`src/rtl/mips_multicycle_ctrl_if.sv`:
```
// Control-unit bundle between the multi-cycle MIPS controller (master) and its datapath (slave).
// Carries the IR opcode and memory handshake in, and every datapath enable and mux select out.
interface mips_multicycle_ctrl_if #(
   parameter int OPCODE_W = 6
);
   logic [OPCODE_W-1:0] opcode;
   logic                mem_ready;
   logic                pc_write;
   logic                pc_write_cond;
   logic                pc_write_ncond;
   logic                iord;
   logic                mem_read;
   logic                mem_write;
   logic                ir_write;
   logic                mem_to_reg;
   logic                reg_dst;
   logic                reg_write;
   logic                alu_src_a;
   logic [1:0]          alu_src_b;
   logic [1:0]          alu_op;
   logic [1:0]          pc_source;
   logic                illegal;
   logic                halted;
   logic [3:0]          state;

   modport master (
      input  opcode, mem_ready,
      output pc_write, pc_write_cond, pc_write_ncond, iord, mem_read, mem_write,
             ir_write, mem_to_reg, reg_dst, reg_write, alu_src_a, alu_src_b,
             alu_op, pc_source, illegal, halted, state
   );

   modport slave (
      output opcode, mem_ready,
      input  pc_write, pc_write_cond, pc_write_ncond, iord, mem_read, mem_write,
             ir_write, mem_to_reg, reg_dst, reg_write, alu_src_a, alu_src_b,
             alu_op, pc_source, illegal, halted, state
   );
endinterface

```
`src/rtl/mips_multicycle_ctrl.sv`:
```
// Multi-cycle MIPS control FSM with memory-ready handshake, optional wait timeout and opcode trap.
// Define MIPS_MC_PERF_EN to add the cycle_count / instr_count performance counters.
module mips_multicycle_ctrl #(
   parameter int OPCODE_W    = 6,
   parameter int MEM_TIMEOUT = 0,
   parameter int CNT_W       = 32
) (
   input logic                    clk,
   input logic                    reset,
   mips_multicycle_ctrl_if.master bus
`ifdef MIPS_MC_PERF_EN
   ,
   output logic [CNT_W-1:0]       cycle_count,
   output logic [CNT_W-1:0]       instr_count
`endif
);

   if (OPCODE_W < 6) begin : g_bad_opcode_w
      $error("OPCODE_W must be at least 6");
   end
   if (CNT_W < 1) begin : g_bad_cnt_w
      $error("CNT_W must be positive");
   end

   typedef enum logic [3:0] {
      S_IDLE   = 4'd0,
      S_FETCH  = 4'd1,
      S_DECODE = 4'd2,
      S_MEMADR = 4'd3,
      S_MEMRD  = 4'd4,
      S_MEMWB  = 4'd5,
      S_MEMWR  = 4'd6,
      S_RTEX   = 4'd7,
      S_RTWB   = 4'd8,
      S_BEQ    = 4'd9,
      S_BNE    = 4'd10,
      S_JUMP   = 4'd11,
      S_ADDIEX = 4'd12,
      S_ADDIWB = 4'd13,
      S_HALT   = 4'd14,
      S_BAD    = 4'd15
   } state_t;

   typedef enum logic [2:0] {
      OP_RTYPE, OP_LW, OP_SW, OP_BEQ, OP_BNE, OP_J, OP_ADDI, OP_BAD
   } op_t;

   // fetch/decode mark the states whose outputs are further qualified by live inputs.
   typedef struct packed {
      logic       fetch;
      logic       decode;
      logic       pc_write;
      logic       pc_write_cond;
      logic       pc_write_ncond;
      logic       iord;
      logic       mem_read;
      logic       mem_write;
      logic       mem_to_reg;
      logic       reg_dst;
      logic       reg_write;
      logic       alu_src_a;
      logic [1:0] alu_src_b;
      logic [1:0] alu_op;
      logic [1:0] pc_source;
      logic       halted;
   } ctrl_t;

   localparam int WAIT_W    = (MEM_TIMEOUT > 1) ? $clog2(MEM_TIMEOUT) : 1;
   localparam int WAIT_LAST = (MEM_TIMEOUT > 0) ? MEM_TIMEOUT - 1 : 0;

   state_t            st;
   state_t            nxt;
   ctrl_t             ctrl;
   op_t               op;
   logic              upper_zero;
   logic              waiting;
   logic              timeout;
   logic [WAIT_W-1:0] wait_cnt;

   function automatic ctrl_t moore_outputs(input state_t s);
      ctrl_t c;
      c = '0;
      case (s)
         S_FETCH:  begin c.fetch = 1'b1; c.mem_read = 1'b1; c.alu_src_b = 2'b01; end
         S_DECODE: begin c.decode = 1'b1; c.alu_src_b = 2'b11; end
         S_MEMADR: begin c.alu_src_a = 1'b1; c.alu_src_b = 2'b10; end
         S_MEMRD:  begin c.mem_read = 1'b1; c.iord = 1'b1; end
         S_MEMWB:  begin c.reg_write = 1'b1; c.mem_to_reg = 1'b1; end
         S_MEMWR:  begin c.mem_write = 1'b1; c.iord = 1'b1; end
         S_RTEX:   begin c.alu_src_a = 1'b1; c.alu_op = 2'b10; end
         S_RTWB:   begin c.reg_write = 1'b1; c.reg_dst = 1'b1; end
         S_BEQ:    begin
            c.alu_src_a = 1'b1; c.alu_op = 2'b01; c.pc_source = 2'b01; c.pc_write_cond = 1'b1;
         end
         S_BNE:    begin
            c.alu_src_a = 1'b1; c.alu_op = 2'b01; c.pc_source = 2'b01; c.pc_write_ncond = 1'b1;
         end
         S_JUMP:   begin c.pc_source = 2'b10; c.pc_write = 1'b1; end
         S_ADDIEX: begin c.alu_src_a = 1'b1; c.alu_src_b = 2'b10; end
         S_ADDIWB: begin c.reg_write = 1'b1; end
         S_HALT:   begin c.halted = 1'b1; end
         default:  ;
      endcase
      return c;
   endfunction

   assign upper_zero = ((bus.opcode >> 6) == '0);

   // NOTE: every variable written in a combinational block gets a default first, so no latch is inferred.
   always_comb begin
      op = OP_BAD;
      if (upper_zero) begin
         case (bus.opcode[5:0])
            6'b000000: op = OP_RTYPE;
            6'b100011: op = OP_LW;
            6'b101011: op = OP_SW;
            6'b000100: op = OP_BEQ;
            6'b000101: op = OP_BNE;
            6'b000010: op = OP_J;
            6'b001000: op = OP_ADDI;
            default:   op = OP_BAD;
         endcase
      end
   end

   assign waiting = ((st == S_FETCH) || (st == S_MEMRD) || (st == S_MEMWR)) && !bus.mem_ready;
   assign timeout = (MEM_TIMEOUT > 0) && waiting && (wait_cnt == WAIT_W'(WAIT_LAST));

   always_comb begin
      nxt = st;
      case (st)
         S_IDLE:   nxt = S_FETCH;
         S_FETCH:  if (bus.mem_ready) nxt = S_DECODE; else if (timeout) nxt = S_HALT;
         S_DECODE: begin
            case (op)
               OP_RTYPE:      nxt = S_RTEX;
               OP_LW, OP_SW:  nxt = S_MEMADR;
               OP_BEQ:        nxt = S_BEQ;
               OP_BNE:        nxt = S_BNE;
               OP_J:          nxt = S_JUMP;
               OP_ADDI:       nxt = S_ADDIEX;
               default:       nxt = S_FETCH;
            endcase
         end
         S_MEMADR: nxt = (op == OP_LW) ? S_MEMRD : S_MEMWR;
         S_MEMRD:  if (bus.mem_ready) nxt = S_MEMWB; else if (timeout) nxt = S_HALT;
         S_MEMWR:  if (bus.mem_ready) nxt = S_FETCH; else if (timeout) nxt = S_HALT;
         S_RTEX:   nxt = S_RTWB;
         S_ADDIEX: nxt = S_ADDIWB;
         S_MEMWB, S_RTWB, S_BEQ, S_BNE, S_JUMP, S_ADDIWB: nxt = S_FETCH;
         S_HALT:   nxt = S_HALT;
         default:  nxt = S_FETCH;
      endcase
   end

   // Outputs are registered from the next state so they change with the state, glitch-free.
   // NOTE: sequential state uses non-blocking assignments so every register samples pre-edge values.
   always_ff @(posedge clk or negedge reset) begin
      if (!reset) begin
         st       <= S_IDLE;
         ctrl     <= '0;
         wait_cnt <= '0;
      end else begin
         st       <= nxt;
         ctrl     <= moore_outputs(nxt);
         wait_cnt <= (waiting && !timeout) ? wait_cnt + WAIT_W'(1) : '0;
      end
   end

   assign bus.pc_write       = ctrl.pc_write | (ctrl.fetch & bus.mem_ready);
   assign bus.ir_write       = ctrl.fetch & bus.mem_ready;
   assign bus.illegal        = ctrl.decode & (op == OP_BAD);
   assign bus.pc_write_cond  = ctrl.pc_write_cond;
   assign bus.pc_write_ncond = ctrl.pc_write_ncond;
   assign bus.iord           = ctrl.iord;
   assign bus.mem_read       = ctrl.mem_read;
   assign bus.mem_write      = ctrl.mem_write;
   assign bus.mem_to_reg     = ctrl.mem_to_reg;
   assign bus.reg_dst        = ctrl.reg_dst;
   assign bus.reg_write      = ctrl.reg_write;
   assign bus.alu_src_a      = ctrl.alu_src_a;
   assign bus.alu_src_b      = ctrl.alu_src_b;
   assign bus.alu_op         = ctrl.alu_op;
   assign bus.pc_source      = ctrl.pc_source;
   assign bus.halted         = ctrl.halted;
   assign bus.state          = st;

`ifdef MIPS_MC_PERF_EN
   logic instr_done;

   // Illegal-opcode returns come from DECODE and are deliberately not counted.
   assign instr_done = (nxt == S_FETCH) &&
                       ((st == S_MEMWB) || (st == S_MEMWR) || (st == S_RTWB) || (st == S_BEQ) ||
                        (st == S_BNE) || (st == S_JUMP) || (st == S_ADDIWB));

   always_ff @(posedge clk or negedge reset) begin
      if (!reset) begin
         cycle_count <= '0;
         instr_count <= '0;
      end else begin
         if ((st != S_IDLE) && (st != S_HALT)) cycle_count <= cycle_count + CNT_W'(1);
         if (instr_done) instr_count <= instr_count + CNT_W'(1);
      end
   end
`endif

endmodule

```
`src/flat_wrapper.sv`:
```
// flat-port wrapper written by rule: the top's interface ports become plain ports
module mips_multicycle_ctrl_flat 
#(
   parameter int OPCODE_W    = 6,
   parameter int MEM_TIMEOUT = 0,
   parameter int CNT_W       = 32
)
  (clk, reset, bus_opcode, bus_mem_ready, bus_pc_write, bus_pc_write_cond, bus_pc_write_ncond, bus_iord, bus_mem_read, bus_mem_write, bus_ir_write, bus_mem_to_reg, bus_reg_dst, bus_reg_write, bus_alu_src_a, bus_alu_src_b, bus_alu_op, bus_pc_source, bus_illegal, bus_halted, bus_state);
  mips_multicycle_ctrl_if #(.OPCODE_W(OPCODE_W)) bus_i ();
  input logic clk;
  input logic reset;
  input wire logic [$bits(bus_i.opcode)-1:0] bus_opcode;
  input wire logic [$bits(bus_i.mem_ready)-1:0] bus_mem_ready;
  output wire logic [$bits(bus_i.pc_write)-1:0] bus_pc_write;
  output wire logic [$bits(bus_i.pc_write_cond)-1:0] bus_pc_write_cond;
  output wire logic [$bits(bus_i.pc_write_ncond)-1:0] bus_pc_write_ncond;
  output wire logic [$bits(bus_i.iord)-1:0] bus_iord;
  output wire logic [$bits(bus_i.mem_read)-1:0] bus_mem_read;
  output wire logic [$bits(bus_i.mem_write)-1:0] bus_mem_write;
  output wire logic [$bits(bus_i.ir_write)-1:0] bus_ir_write;
  output wire logic [$bits(bus_i.mem_to_reg)-1:0] bus_mem_to_reg;
  output wire logic [$bits(bus_i.reg_dst)-1:0] bus_reg_dst;
  output wire logic [$bits(bus_i.reg_write)-1:0] bus_reg_write;
  output wire logic [$bits(bus_i.alu_src_a)-1:0] bus_alu_src_a;
  output wire logic [$bits(bus_i.alu_src_b)-1:0] bus_alu_src_b;
  output wire logic [$bits(bus_i.alu_op)-1:0] bus_alu_op;
  output wire logic [$bits(bus_i.pc_source)-1:0] bus_pc_source;
  output wire logic [$bits(bus_i.illegal)-1:0] bus_illegal;
  output wire logic [$bits(bus_i.halted)-1:0] bus_halted;
  output wire logic [$bits(bus_i.state)-1:0] bus_state;
  assign bus_i.opcode = bus_opcode;
  assign bus_i.mem_ready = bus_mem_ready;
  assign bus_pc_write = bus_i.pc_write;
  assign bus_pc_write_cond = bus_i.pc_write_cond;
  assign bus_pc_write_ncond = bus_i.pc_write_ncond;
  assign bus_iord = bus_i.iord;
  assign bus_mem_read = bus_i.mem_read;
  assign bus_mem_write = bus_i.mem_write;
  assign bus_ir_write = bus_i.ir_write;
  assign bus_mem_to_reg = bus_i.mem_to_reg;
  assign bus_reg_dst = bus_i.reg_dst;
  assign bus_reg_write = bus_i.reg_write;
  assign bus_alu_src_a = bus_i.alu_src_a;
  assign bus_alu_src_b = bus_i.alu_src_b;
  assign bus_alu_op = bus_i.alu_op;
  assign bus_pc_source = bus_i.pc_source;
  assign bus_illegal = bus_i.illegal;
  assign bus_halted = bus_i.halted;
  assign bus_state = bus_i.state;
  mips_multicycle_ctrl #(.OPCODE_W(OPCODE_W), .MEM_TIMEOUT(MEM_TIMEOUT), .CNT_W(CNT_W)) u_core (.clk(clk), .reset(reset), .bus(bus_i));
endmodule
```
`config.mk`:
```
export PLATFORM = asap7
export DESIGN_NAME = mips_multicycle_ctrl_flat
export DESIGN_NICKNAME = d
export VERILOG_FILES = /design/src/rtl/mips_multicycle_ctrl_if.sv /design/src/rtl/mips_multicycle_ctrl.sv /design/src/flat_wrapper.sv
export SDC_FILE = /design/constraint.sdc
export NUM_CORES = 1
export LEC_CHECK = 0
export BUFFER_PORTS_ARGS = -buffer_cell BUFx2_ASAP7_75t_R
export CAP_MARGIN = 10
export CELL_PAD_IN_SITES_DETAIL_PLACEMENT = 2
export CELL_PAD_IN_SITES_GLOBAL_PLACEMENT = 2
export CORE_UTILIZATION = 35
export CORNER = TC
export CTS_CLUSTER_SIZE = 40
export DETAILED_ROUTE_END_ITERATION = 10
export GPL_TIMING_DRIVEN = 0
export PLACE_DENSITY_LB_ADDON = 0.1
export SKIP_LAST_GASP = 1
export SYNTH_ARGS = -nofsm -noshare
export SYNTH_HDL_FRONTEND = slang
export SYNTH_SLANG_ARGS = --single-unit
```
`constraint.sdc`:
```
# times in ps, capacitances in fF
create_clock -name clk -period 730 [get_ports clk]
set_input_delay 109.5 -clock clk [delete_from_list [all_inputs] [get_ports clk]]
set_output_delay 109.5 -clock clk [all_outputs]
set_load 0.5 [all_outputs]
```
# After elaboration in Yosys (flattened, before gate mapping)
# Cells that the tools add are included.
[totals]
ff_bits = 23
in_bits = 9
output_inout_bits = 23
wordCells = 87
[op_classes]
eq_ne = 35
n_mux = 23
n_bitwise = 3
reduce_logical = 9
[ops]
columns = ["cell", "count"]
rows = [
  ["== test 4 bit, second input constant", 9],
  ["case mux 4 bit (8 select lines)", 1],
  ["== test 4 x 3 -> 1 bit, second input constant", 7],
  ["case mux 4 bit (6 select lines)", 1],
  ["case mux 3 bit (7 select lines)", 1],
  ["== test 4 x 2 -> 1 bit, second input constant", 4],
  ["2-to-1 mux 1 bit", 13],
  ["== test 3 bit, second input constant", 4],
  ["== test 6 x 3 -> 1 bit, second input constant", 2],
  ["== test 6 bit, second input constant", 2],
  ["2-to-1 mux 4 bit", 3],
  ["OR reduction 2 bit", 5],
  ["== test 4 x 1 -> 1 bit, second input constant", 2],
  ["case mux 2 bit (2 select lines)", 2],
  ["== test 3 x 2 -> 1 bit, second input constant", 2],
  ["== test 6 x 2 -> 1 bit, second input constant", 1],
  ["== test 6 x 4 -> 1 bit, second input constant", 1],
  ["logical NOT 6 bit", 1],
  ["case mux 2 bit (3 select lines)", 1],
  ["OR reduction 5 bit", 1],
  ["== test 3 x 1 -> 1 bit, second input constant", 1],
  ["logical NOT 3 bit", 1],
  ["OR reduction 3 bit", 1],
  ["AND 1 bit", 2],
  ["other kinds (2)", 2],
]

# Logic depth before layout (Yosys ltp)
# Gate-level depths: netlist of the first run.
[depth]
ltp_word = 9
depth_mapped = 9

# Worst setup path after synthesis of the first run
# OpenSTA, ideal clock, no wires.
[synth_timing]
path_type = "input to output"
startpoint = "input port bus_opcode[2]"
endpoint = "output port bus_illegal"
t_arrival_ps = 235.1
required_time_ps = 620.5
slack_ps = 385.4
path_stages = 5
n_path_buf = 1
cell_sequence = "BUFx6f > OR3x1 > AO22x2 > OA21x2 > OA21x2"
[synth_via]
elab_chain_len = 4
word_cells_on_any_way = 10
cone_classes = "eq/ne (7); mux (1); bitwise (1); reduce/logical (1)"
[synth_lines]
columns = ["item", "line_no", "text"]
rows = [
  ["start: declaration", "flat_wrapper.sv:12", "input wire logic [$bits(bus_i.opcode)-1:0] bus_opcode;"],
  ["== test 6 x 4 -> 1 bit (tied with other cells)", "mips_multicycle_ctrl.sv:113", "case (bus.opcode[5:0])"],
  ["case mux 3 bit (7 select lines) (*)", "mips_multicycle_ctrl.sv:113", ""],
  ["== test 3 bit (*)", "mips_multicycle_ctrl.sv:172", "assign bus.illegal = ctrl.decode & (op == OP_BAD);"],
  ["AND 1 bit (*)", "mips_multicycle_ctrl.sv:172", ""],
  ["end: declaration", "flat_wrapper.sv:28", "output wire logic [$bits(bus_i.illegal)-1:0] bus_illegal;"],
]
# Mark *: on every way between the ends. The rest lies on a longest branch, timed or not.

# Worst setup path after layout of the first run
[layout_timing]
startpoint = "input port bus_opcode[3]"
endpoint = "output port bus_illegal"
# Same word-level chain as after synthesis.

==> results.toml, run 1 <==
[status]
outcome = "finished clean"

[finish]
antenna_cells = 0
finalNetCount = 198
final_layout_size_suffix_gt1_share_pct = 47.3
syn_to_final_growth_pct = 24.6
largest_reg_flops = 4
n_fill_cell = 348
instances_no_fill = 240
multiInputGateArea_um2 = 7.76
ff_latch_area_um2 = 7.96
post-route-util_pct = 46.2

[synthesis]
syn_inst = 137
synth-seq-area-share_pct = 42.0
synthDistinctLibCells = 36
synth_seq_cells = 21
ys_warn_count = 1
synth_async_sr_flop_share_pct = 100
synth_ff_type = "DFFASRHQNx1"
synth_area_per_cell_um2 = 0.138
syn_area_um2 = 19.0

[placement]
hpwl_um = 309
dp.cells = 236
gp_congestion = 0.507
io_buffers = 27

[floorplan]
rows = 26
initial_core_util_pct = 37.0
die_x_um = 9.36
core_area_um2 = 51.2
dieArea_um2 = 87.6
ios = 32
fp.dieH_um = 9.36

[detailed_routing]
routedWlPerCell_um = 1.55
post-route-drc-count = 0
firstDrtPassIters = 2
drt_iter0_markers = 20
vias = 1295
wl_m3_um = 189
wl_m4_um = 22
ant_nets = 0
drt-m2-wl_um = 148
drt-total-wl_um = 372
via_per_inst = 5.40

[run]
maxCapViolations = 0

[clock_network]
clk_path_buf_depth = 2
tritoncts = "done"
cts.sinks = 21
cts_buffers = 3
cts.repair.resized = 0
clk_latency_ps = 50
h-tree-depth = 1
clk_pin_slew_ps = 41
cts-root-buf = "BUFx2"
cts_setup_buffers = 0
cts_hold_buf = 0

[grt]
grt-ovfl-total = 0
grt_max_degree = 22
grt_use_total_pct = 5.67
grt_pass1_vias = 1316
grt_pass1_wl_um = 634

[sta]
period_needed_ps = 390
final_max_slew_viol_count = 0
skew_ps = 6.23
tns_ps = 0
slew_headroom_pct = 71.4
hold_violations = 0
worst_pin_slew_ps = 91.6
rsz0062_at_grt = "no"
finalCritPeriodShare_pct = 53.4
setup-violations-final = 0
max_freq_mhz = 2560

[power_and_ir_drop]
ir_drop_uv = 1020
power.leakage_nw = 17.7
powerDensity_nw_per_um2 = 6470

[setup_path]
worst-setup-path-type = "in2out"
cp.required_ps = 621
endpoint_kind = "output port"
cp_max_fo = 6
startpoint_type = "primary input"
arrival_ps = 280

[worst_hold_path]
hp-class = "in2async"
## worst paths after layout
| check | depth (start not counted) | start | slack (ps) | to |
|---|---|---|---|---|
| max reg2reg | 7 | u_core.bus.state[1] | 421 | u_core.bus.alu_src_b[1] |
| min in group clk | 2 | bus_mem_ready | 81 | u_core.bus.mem_to_reg |
| min | 1 | reset | 61 | u_core.ctrl[17] |
| min reg2reg | 2 | u_core.bus.state[3] | 82 | u_core.bus.mem_to_reg |
| max in group asynchronous | 1 | reset | 637 | u_core.bus.reg_dst |
| max | 7 | bus_opcode[3] | 340 | bus_illegal |
## layer usage
layer  GRT usage [%]  up-vias  share of wire, %
M1                 -      518                 -
M2              11.9      716                40
M3              11.6       47                51
M4              2.30       14               5.9
M5              1.81        0               3.2
M6                 0        0                 0
M7                 0        -                 0
## placed cells by master (no fill, tap or decap), drive strengths merged, types with 2 or more instances in the layout
master,Yosys,layout
BUF,14,44
INV,31,32
DFFASRHQN,21,21
TIEHI,1,21
AND2,13,13
AND3,9,9
AND4,8,8
AO21,5,5
OA21,4,4
OR3,4,4
NAND2,3,3
OR4,3,3
AOI21,3,3
NOR2,2,2
OA211,2,2
XNOR2,2,2
AND5,2,2
## metrics by stage
step,total power [mW],worst slack (ps),area [um^2],hold WS (ps)
3_5_place_dp,0.139,340,23.3,84.5
5_1_grt,0.161,337,23.6,59.7
4_1_cts,0.155,340,23.6,62.2
2_1_floorplan,0.119,385,19.8,81.3
3_3_place_gp,0.138,344,23.3,84.7
6_report,0.153,340,23.6,61.0
## cell families after synthesis
kind of cell | synth area share (%)
AOI/OAI and AO/OA | 12.9
xor gates and xnor gates | 1.69
buffers and inverters | 16.8
DFF | 42.0
other | 0.231
and+or+nand+nor | 26.3
## power by group
part | switching [mW] | internal [mW]
clock network | 0.0112 | 0.00494
registers | 0.00467 | 0.0395
logic | 0.0449 | 0.0477
## critical path: stages
cell and delay (ps):
BUFx2 23, INVx2 13, OR3x1 36, AO22x2 31, OA21x2 25, OA21x2 23
BUFx2 18
## synthesized netlist by cell type (2+ instances only)
cell | n | area (um^2)
AO21x1 | 5 | 0.437
OR3x1 | 3 | 0.262
AND4x2 | 5 | 0.583
NAND2x1 | 3 | 0.262
INVx4 | 4 | 0.350
INVx2 | 3 | 0.175
OA211x2 | 2 | 0.233
OA21x2 | 4 | 0.408
XNOR2x2 | 2 | 0.321
AND2x2 | 13 | 1.14
BUFx3 | 2 | 0.175
AND4x1 | 3 | 0.306
INVx1 | 22 | 0.962
DFFASRHQNx1 | 21 | 7.96
BUFx6f | 6 | 0.875
AND3x1 | 9 | 0.787
AOI21x1 | 3 | 0.350
NOR2x1 | 2 | 0.175
BUFx2 | 6 | 0.437
OR4x1 | 3 | 0.306
## final cells by class
cell class / instances / share of cell area (%)
flip-flops and latches: 21 / 33.7
multi-input cells: 70 / 32.8
repair buffers: 27 / 8.33
inverters: 31 / 7.22
tie cells: 21 / 3.89
plain buffers: 14 / 6.30
well taps: 52 / 6.42
clock inverters: 1 / 0.370
clock buffers: 3 / 0.926
No activity file was read; power rests on OpenSTA's default activity.
==> run 2: changes to the inputs <==
--- a/config.mk
+++ b/config.mk
@@ -9,7 +9,7 @@
 export CAP_MARGIN = 10
 export CELL_PAD_IN_SITES_DETAIL_PLACEMENT = 2
 export CELL_PAD_IN_SITES_GLOBAL_PLACEMENT = 2
-export CORE_UTILIZATION = 35
+export CORE_UTILIZATION = 32
 export CORNER = TC
 export CTS_CLUSTER_SIZE = 40
 export DETAILED_ROUTE_END_ITERATION = 10
==> constraint.sdc (replaced) <==
# times in ps, capacitances in fF
create_clock -name clk -period 350 [get_ports clk]
set_input_delay 52.5 -clock clk [delete_from_list [all_inputs] [get_ports clk]]
set_output_delay 52.5 -clock clk [all_outputs]
set_load 0.5 [all_outputs]
==> results.toml, run 2 (synthesized netlist as in run 1, its figures left out) <==
[power_and_ir_drop]
powerDensity_nw_per_um2 = 13700
ir_drop_uv = 2520
power.leakage_nw = 17.9
power_mw = 0.328

[sta]
worst_pin_slew_ps = 91.7
skew_ps = 6.67
setup-violations-final = 0
period_needed_ps = 307
layout_setup_ws_ps = 42.9
max_freq_mhz = 3260
tns_ps = 0
slew_headroom_pct = 71.3
hold_violations = 0
rsz0062_at_grt = "no"
final_max_slew_viol_count = 0
finalCritPeriodShare_pct = 87.7

[finish]
largest_reg_flops = 4
instances_no_fill = 244
final_layout_size_suffix_gt1_share_pct = 47.3
final_cell_mix = "BUFx2, INVx1, DFFASRHQNx1, TIEHIx1, AND2x2"
final_common_cell = "BUFx2"
antenna_cells = 0
finalNetCount = 198
syn_to_final_growth_pct = 25.8
post-route-util_pct = 41.1

[status]
outcome = "finished clean"

[grt]
grt_use_total_pct = 5.02
grt_max_degree = 22
grt-ovfl-total = 0
grt_pass1_wl_um = 622
grt_pass1_vias = 1264

[floorplan]
fp.dieH_um = 9.70
rows = 28
ios = 32
dieArea_um2 = 94.0
initial_core_util_pct = 32.7
core_area_um2 = 58.0
die_x_um = 9.70

[detailed_routing]
routedWlPerCell_um = 1.52
via_per_inst = 5.30
ant_nets = 0
drt-total-wl_um = 372
wl_m4_um = 19
drt_iter0_markers = 16
drt-m2-wl_um = 151
firstDrtPassIters = 3
vias = 1294
wl_m3_um = 191
post-route-drc-count = 0

[setup_path]
endpoint_kind = "flop"
cp_slowest_cell = "DFFASRHQNx1"
worst-path-buf-inv = 2
startpoint_type = "flop"
worstReg2RegStart = "u_core.bus.state[1]"
critPathMaxStageDelay_ps = 93
crit_chain = "INVx4 -> AND5x1 -> OA31x2 -> NOR3x2 -> INVx3 -> AND4x2 -> OR3x2"
cp_top_family = "simple AND/OR/NAND/NOR gates"
worstSetupStartpoint = "u_core.bus.state[1]"
worst-setup-path-type = "reg2reg"
cp_max_fo = 6
cp.required_ps = 384
arrival_ps = 341

[clock_network]
cts_buffers = 3
cts.sinks = 21
tritoncts = "done"
cts-root-buf = "BUFx2"
cts_hold_buf = 0
cts.repair.resized = 0
clk_pin_slew_ps = 39
h-tree-depth = 1
clk_latency_ps = 49
clk_path_buf_depth = 2
cts_setup_buffers = 0

[placement]
io_buffers = 27
dp.cells = 240
hpwl_um = 304
gp_congestion = 0.497
dp_slack_ps = 46.5

[worst_hold_path]
hp-class = "in2async"

[run]
maxCapViolations = 0
==> run 2: worst paths after layout <==
check                                                to  slack (ps)  cells past startpoint
worst max-delay path            u_core.bus.alu_src_b[1]          43                      7
min in group clk                  u_core.bus.mem_to_reg          28                      2
worst min register to register        u_core.bus.halted          83                      2
worst min-delay path               u_core.bus.mem_write           9                      1
worst max register to register  u_core.bus.alu_src_b[1]          43                      7
max in group asynchronous          u_core.bus.reg_write         314                      1
==> run 2: layout make-up <==
cell class / instances / area [um^2]
buffer: 14 / 1.49
clock buffer: 4 / 0.423
fill: 374 / 34.1
inverter: 31 / 1.71
multi-input combinational: 70 / 7.76
sequential: 21 / 7.96
tap: 56 / 1.63
tie: 21 / 0.919
timing repair buffer: 27 / 1.97
==> run 2: power breakdown <==
| group | total [mW] | leakage [nW] | internal (mW) | switching, mW |
|---|---|---|---|---|
| clock | 0.0424 | 0.512 | 0.0208 | 0.0216 |
| sequential | 0.0924 | 3.21 | 0.0824 | 0.00994 |
| combinational | 0.193 | 14.2 | 0.0994 | 0.0936 |
| total | 0.328 | 17.9 | 0.203 | 0.125 |
==> run 2: metal layers <==
layer | part of all wire, % | vias up | global-route usage, %
M7 | 0 | - | 0
M6 | 0 | 0 | 0
M5 | 2.4 | 0 | 1.41
M4 | 5.1 | 14 | 1.81
M3 | 51 | 42 | 10.5
M2 | 41 | 720 | 10.6
M1 | - | 518 | -
==> run 2: through the flow <==
stage / hold WS (ps) / instance area [um^2]
detailed placement: 69.5 / 23.4
CTS: 8.17 / 23.9
global route: 9.74 / 23.9
floorplan: 31.3 / 19.8
global placement: 68.9 / 23.4
finish: 8.87 / 23.9
==> run 3: changes to the inputs <==
--- a/config.mk
+++ b/config.mk
@@ -7,9 +7,10 @@
 export LEC_CHECK = 0
 export BUFFER_PORTS_ARGS = -buffer_cell BUFx2_ASAP7_75t_R
 export CAP_MARGIN = 10
-export CELL_PAD_IN_SITES_DETAIL_PLACEMENT = 2
-export CELL_PAD_IN_SITES_GLOBAL_PLACEMENT = 2
-export CORE_UTILIZATION = 32
+export CELL_PAD_IN_SITES_DETAIL_PLACEMENT = 0
+export CELL_PAD_IN_SITES_GLOBAL_PLACEMENT = 1
+export CORE_MARGIN = 1
+export CORE_UTILIZATION = 35
 export CORNER = TC
 export CTS_CLUSTER_SIZE = 40
 export DETAILED_ROUTE_END_ITERATION = 10
==> results.toml, run 3 (synthesized netlist as in run 1, its figures left out) <==
[status]
outcome = "finished clean"

[grt]
grt-busiest-layer = "M2"
use_m4_pct = 1.92
grt_use_m3_pct = 8.68
grt_use_total_pct = 4.55
grt_max_degree = 22
grt_pass1_vias = 1189
grt-ovfl-total = 0
use_m2_pct = 9.91
grt_pass1_wl_um = 521

[floorplan]
fp.dieH_um = 9.36
rows = 26
die_x_um = 9.36
initial_core_util_pct = 37.0
ios = 32
core_area_um2 = 51.2
dieArea_um2 = 87.6

[sta]
hold_slack_ps = 9.53
hold_violations = 0
skew_ps = 4.35
worst_pin_slew_ps = 89.2
slew_headroom_pct = 72.1
layout_setup_ws_ps = 46.0
period_needed_ps = 304
rsz0062_at_grt = "no"
final_max_slew_viol_count = 0
tns_ps = 0
max_freq_mhz = 3290
setup-violations-final = 0
finalCritPeriodShare_pct = 86.8

[clock_network]
cts_setup_buffers = 0
cts_buffers = 3
cts-root-buf = "BUFx2"
cts_hold_buf = 0
cts.sinks = 21
clk_pin_slew_ps = 34
clk_latency_ps = 46
h-tree-depth = 1
tritoncts = "done"
clk_path_buf_depth = 2
cts.repair.resized = 0

[finish]
post-route-util_pct = 46.1
finalNetCount = 198
final_common_cell = "BUFx2"
n_fill_cell = 302
antenna_cells = 0
final_cell_mix = "BUFx2, INVx1, DFFASRHQNx1, TIEHIx1, AND2x2"
largest_reg_flops = 4
stdcell_area_um2 = 23.6
final_layout_size_suffix_gt1_share_pct = 47.3
syn_to_final_growth_pct = 24.5

[setup_path]
cp.required_ps = 380
cp_max_fo = 6
startpoint_type = "flop"
endpoint_kind = "flop"
arrival_ps = 334
worst-setup-path-type = "reg2reg"

[detailed_routing]
via_per_inst = 5.25
wl_m3_um = 149
routedWlPerCell_um = 1.32
ant_nets = 0
drt_iter0_markers = 33
vias = 1259
firstDrtPassIters = 2
drt-total-wl_um = 317
post-route-drc-count = 0
wl_m4_um = 26
drt-m2-wl_um = 126

[power_and_ir_drop]
powerDensity_nw_per_um2 = 13400
power.leakage_nw = 17.7
ir_drop_uv = 2450

[placement]
gp_congestion = 0.494
hpwl_um = 253
dp_slack_ps = 49.9
dpl_cell_area_um2 = 23.3
io_buffers = 27

[run]
maxCapViolations = 0

[worst_hold_path]
hp-class = "in2async"
-- run 3: changes by cell type in the layout (fill, tap and decap cells not counted) --
| cell | change |
|---|---|
| BUFx10 | -1 |
| BUFx2 | +1 |
-- run 3: path summary, 6_finish.rpt --
path                                           from               endpoint  slack [ps]  depth (start not counted)
worst max register to register  u_core.bus.state[1]   u_core.bus.mem_write          46                          7
worst max-delay path            u_core.bus.state[1]   u_core.bus.mem_write          46                          7
min in group clk                      bus_mem_ready  u_core.bus.mem_to_reg          27                          2
max in group asynchronous                     reset    u_core.bus.state[0]         313                          1
worst min register to register  u_core.bus.state[0]      u_core.bus.halted          81                          2
worst min-delay path                          reset   u_core.bus.mem_write          10                          1
-- run 3: metal layers --
metal,up-vias,part of all wire [%]
M2,666,40
M4,16,8.2
M6,0,0
M3,59,47
M7,-,0
M1,518,-
M5,0,4.1
-- run 3: worst max-delay path, cell delays in order, from the launching register on --
cell	delay [ps]
DFFASRHQNx1	92
INVx4	20
AND5x1	47
OA31x2	35
NOR3x2	23
INVx3	18
AND2x2	25
AND3x1	26
-- run 3: per-stage QoR --
step / std cells / total power [mW]
6_report: 240 / 0.315
5_1_grt: 240 / 0.328
4_1_cts: 240 / 0.318
3_5_place_dp: 236 / 0.286
3_3_place_gp: 236 / 0.286
2_1_floorplan: 157 / 0.248
-- run 3: power by group --
part	leakage, nW	internal (mW)	switching (mW)
clock network	0.273	0.0117	0.0203
logic	14.2	0.0994	0.0922
registers	3.21	0.0825	0.00919
total	17.7	0.194	0.122
-- run 3: layout make-up --
| class | instances | area [um^2] | area share, % |
|---|---|---|---|
| tie | 21 | 0.919 | 3.89 |
| clock buffer | 4 | 0.292 | 1.24 |
| buffer | 14 | 1.49 | 6.30 |
| tap | 52 | 1.52 | 6.42 |
| multi-input combinational | 70 | 7.76 | 32.9 |
| timing repair buffer | 27 | 1.97 | 8.34 |
| inverter | 31 | 1.71 | 7.23 |
| sequential | 21 | 7.96 | 33.7 |
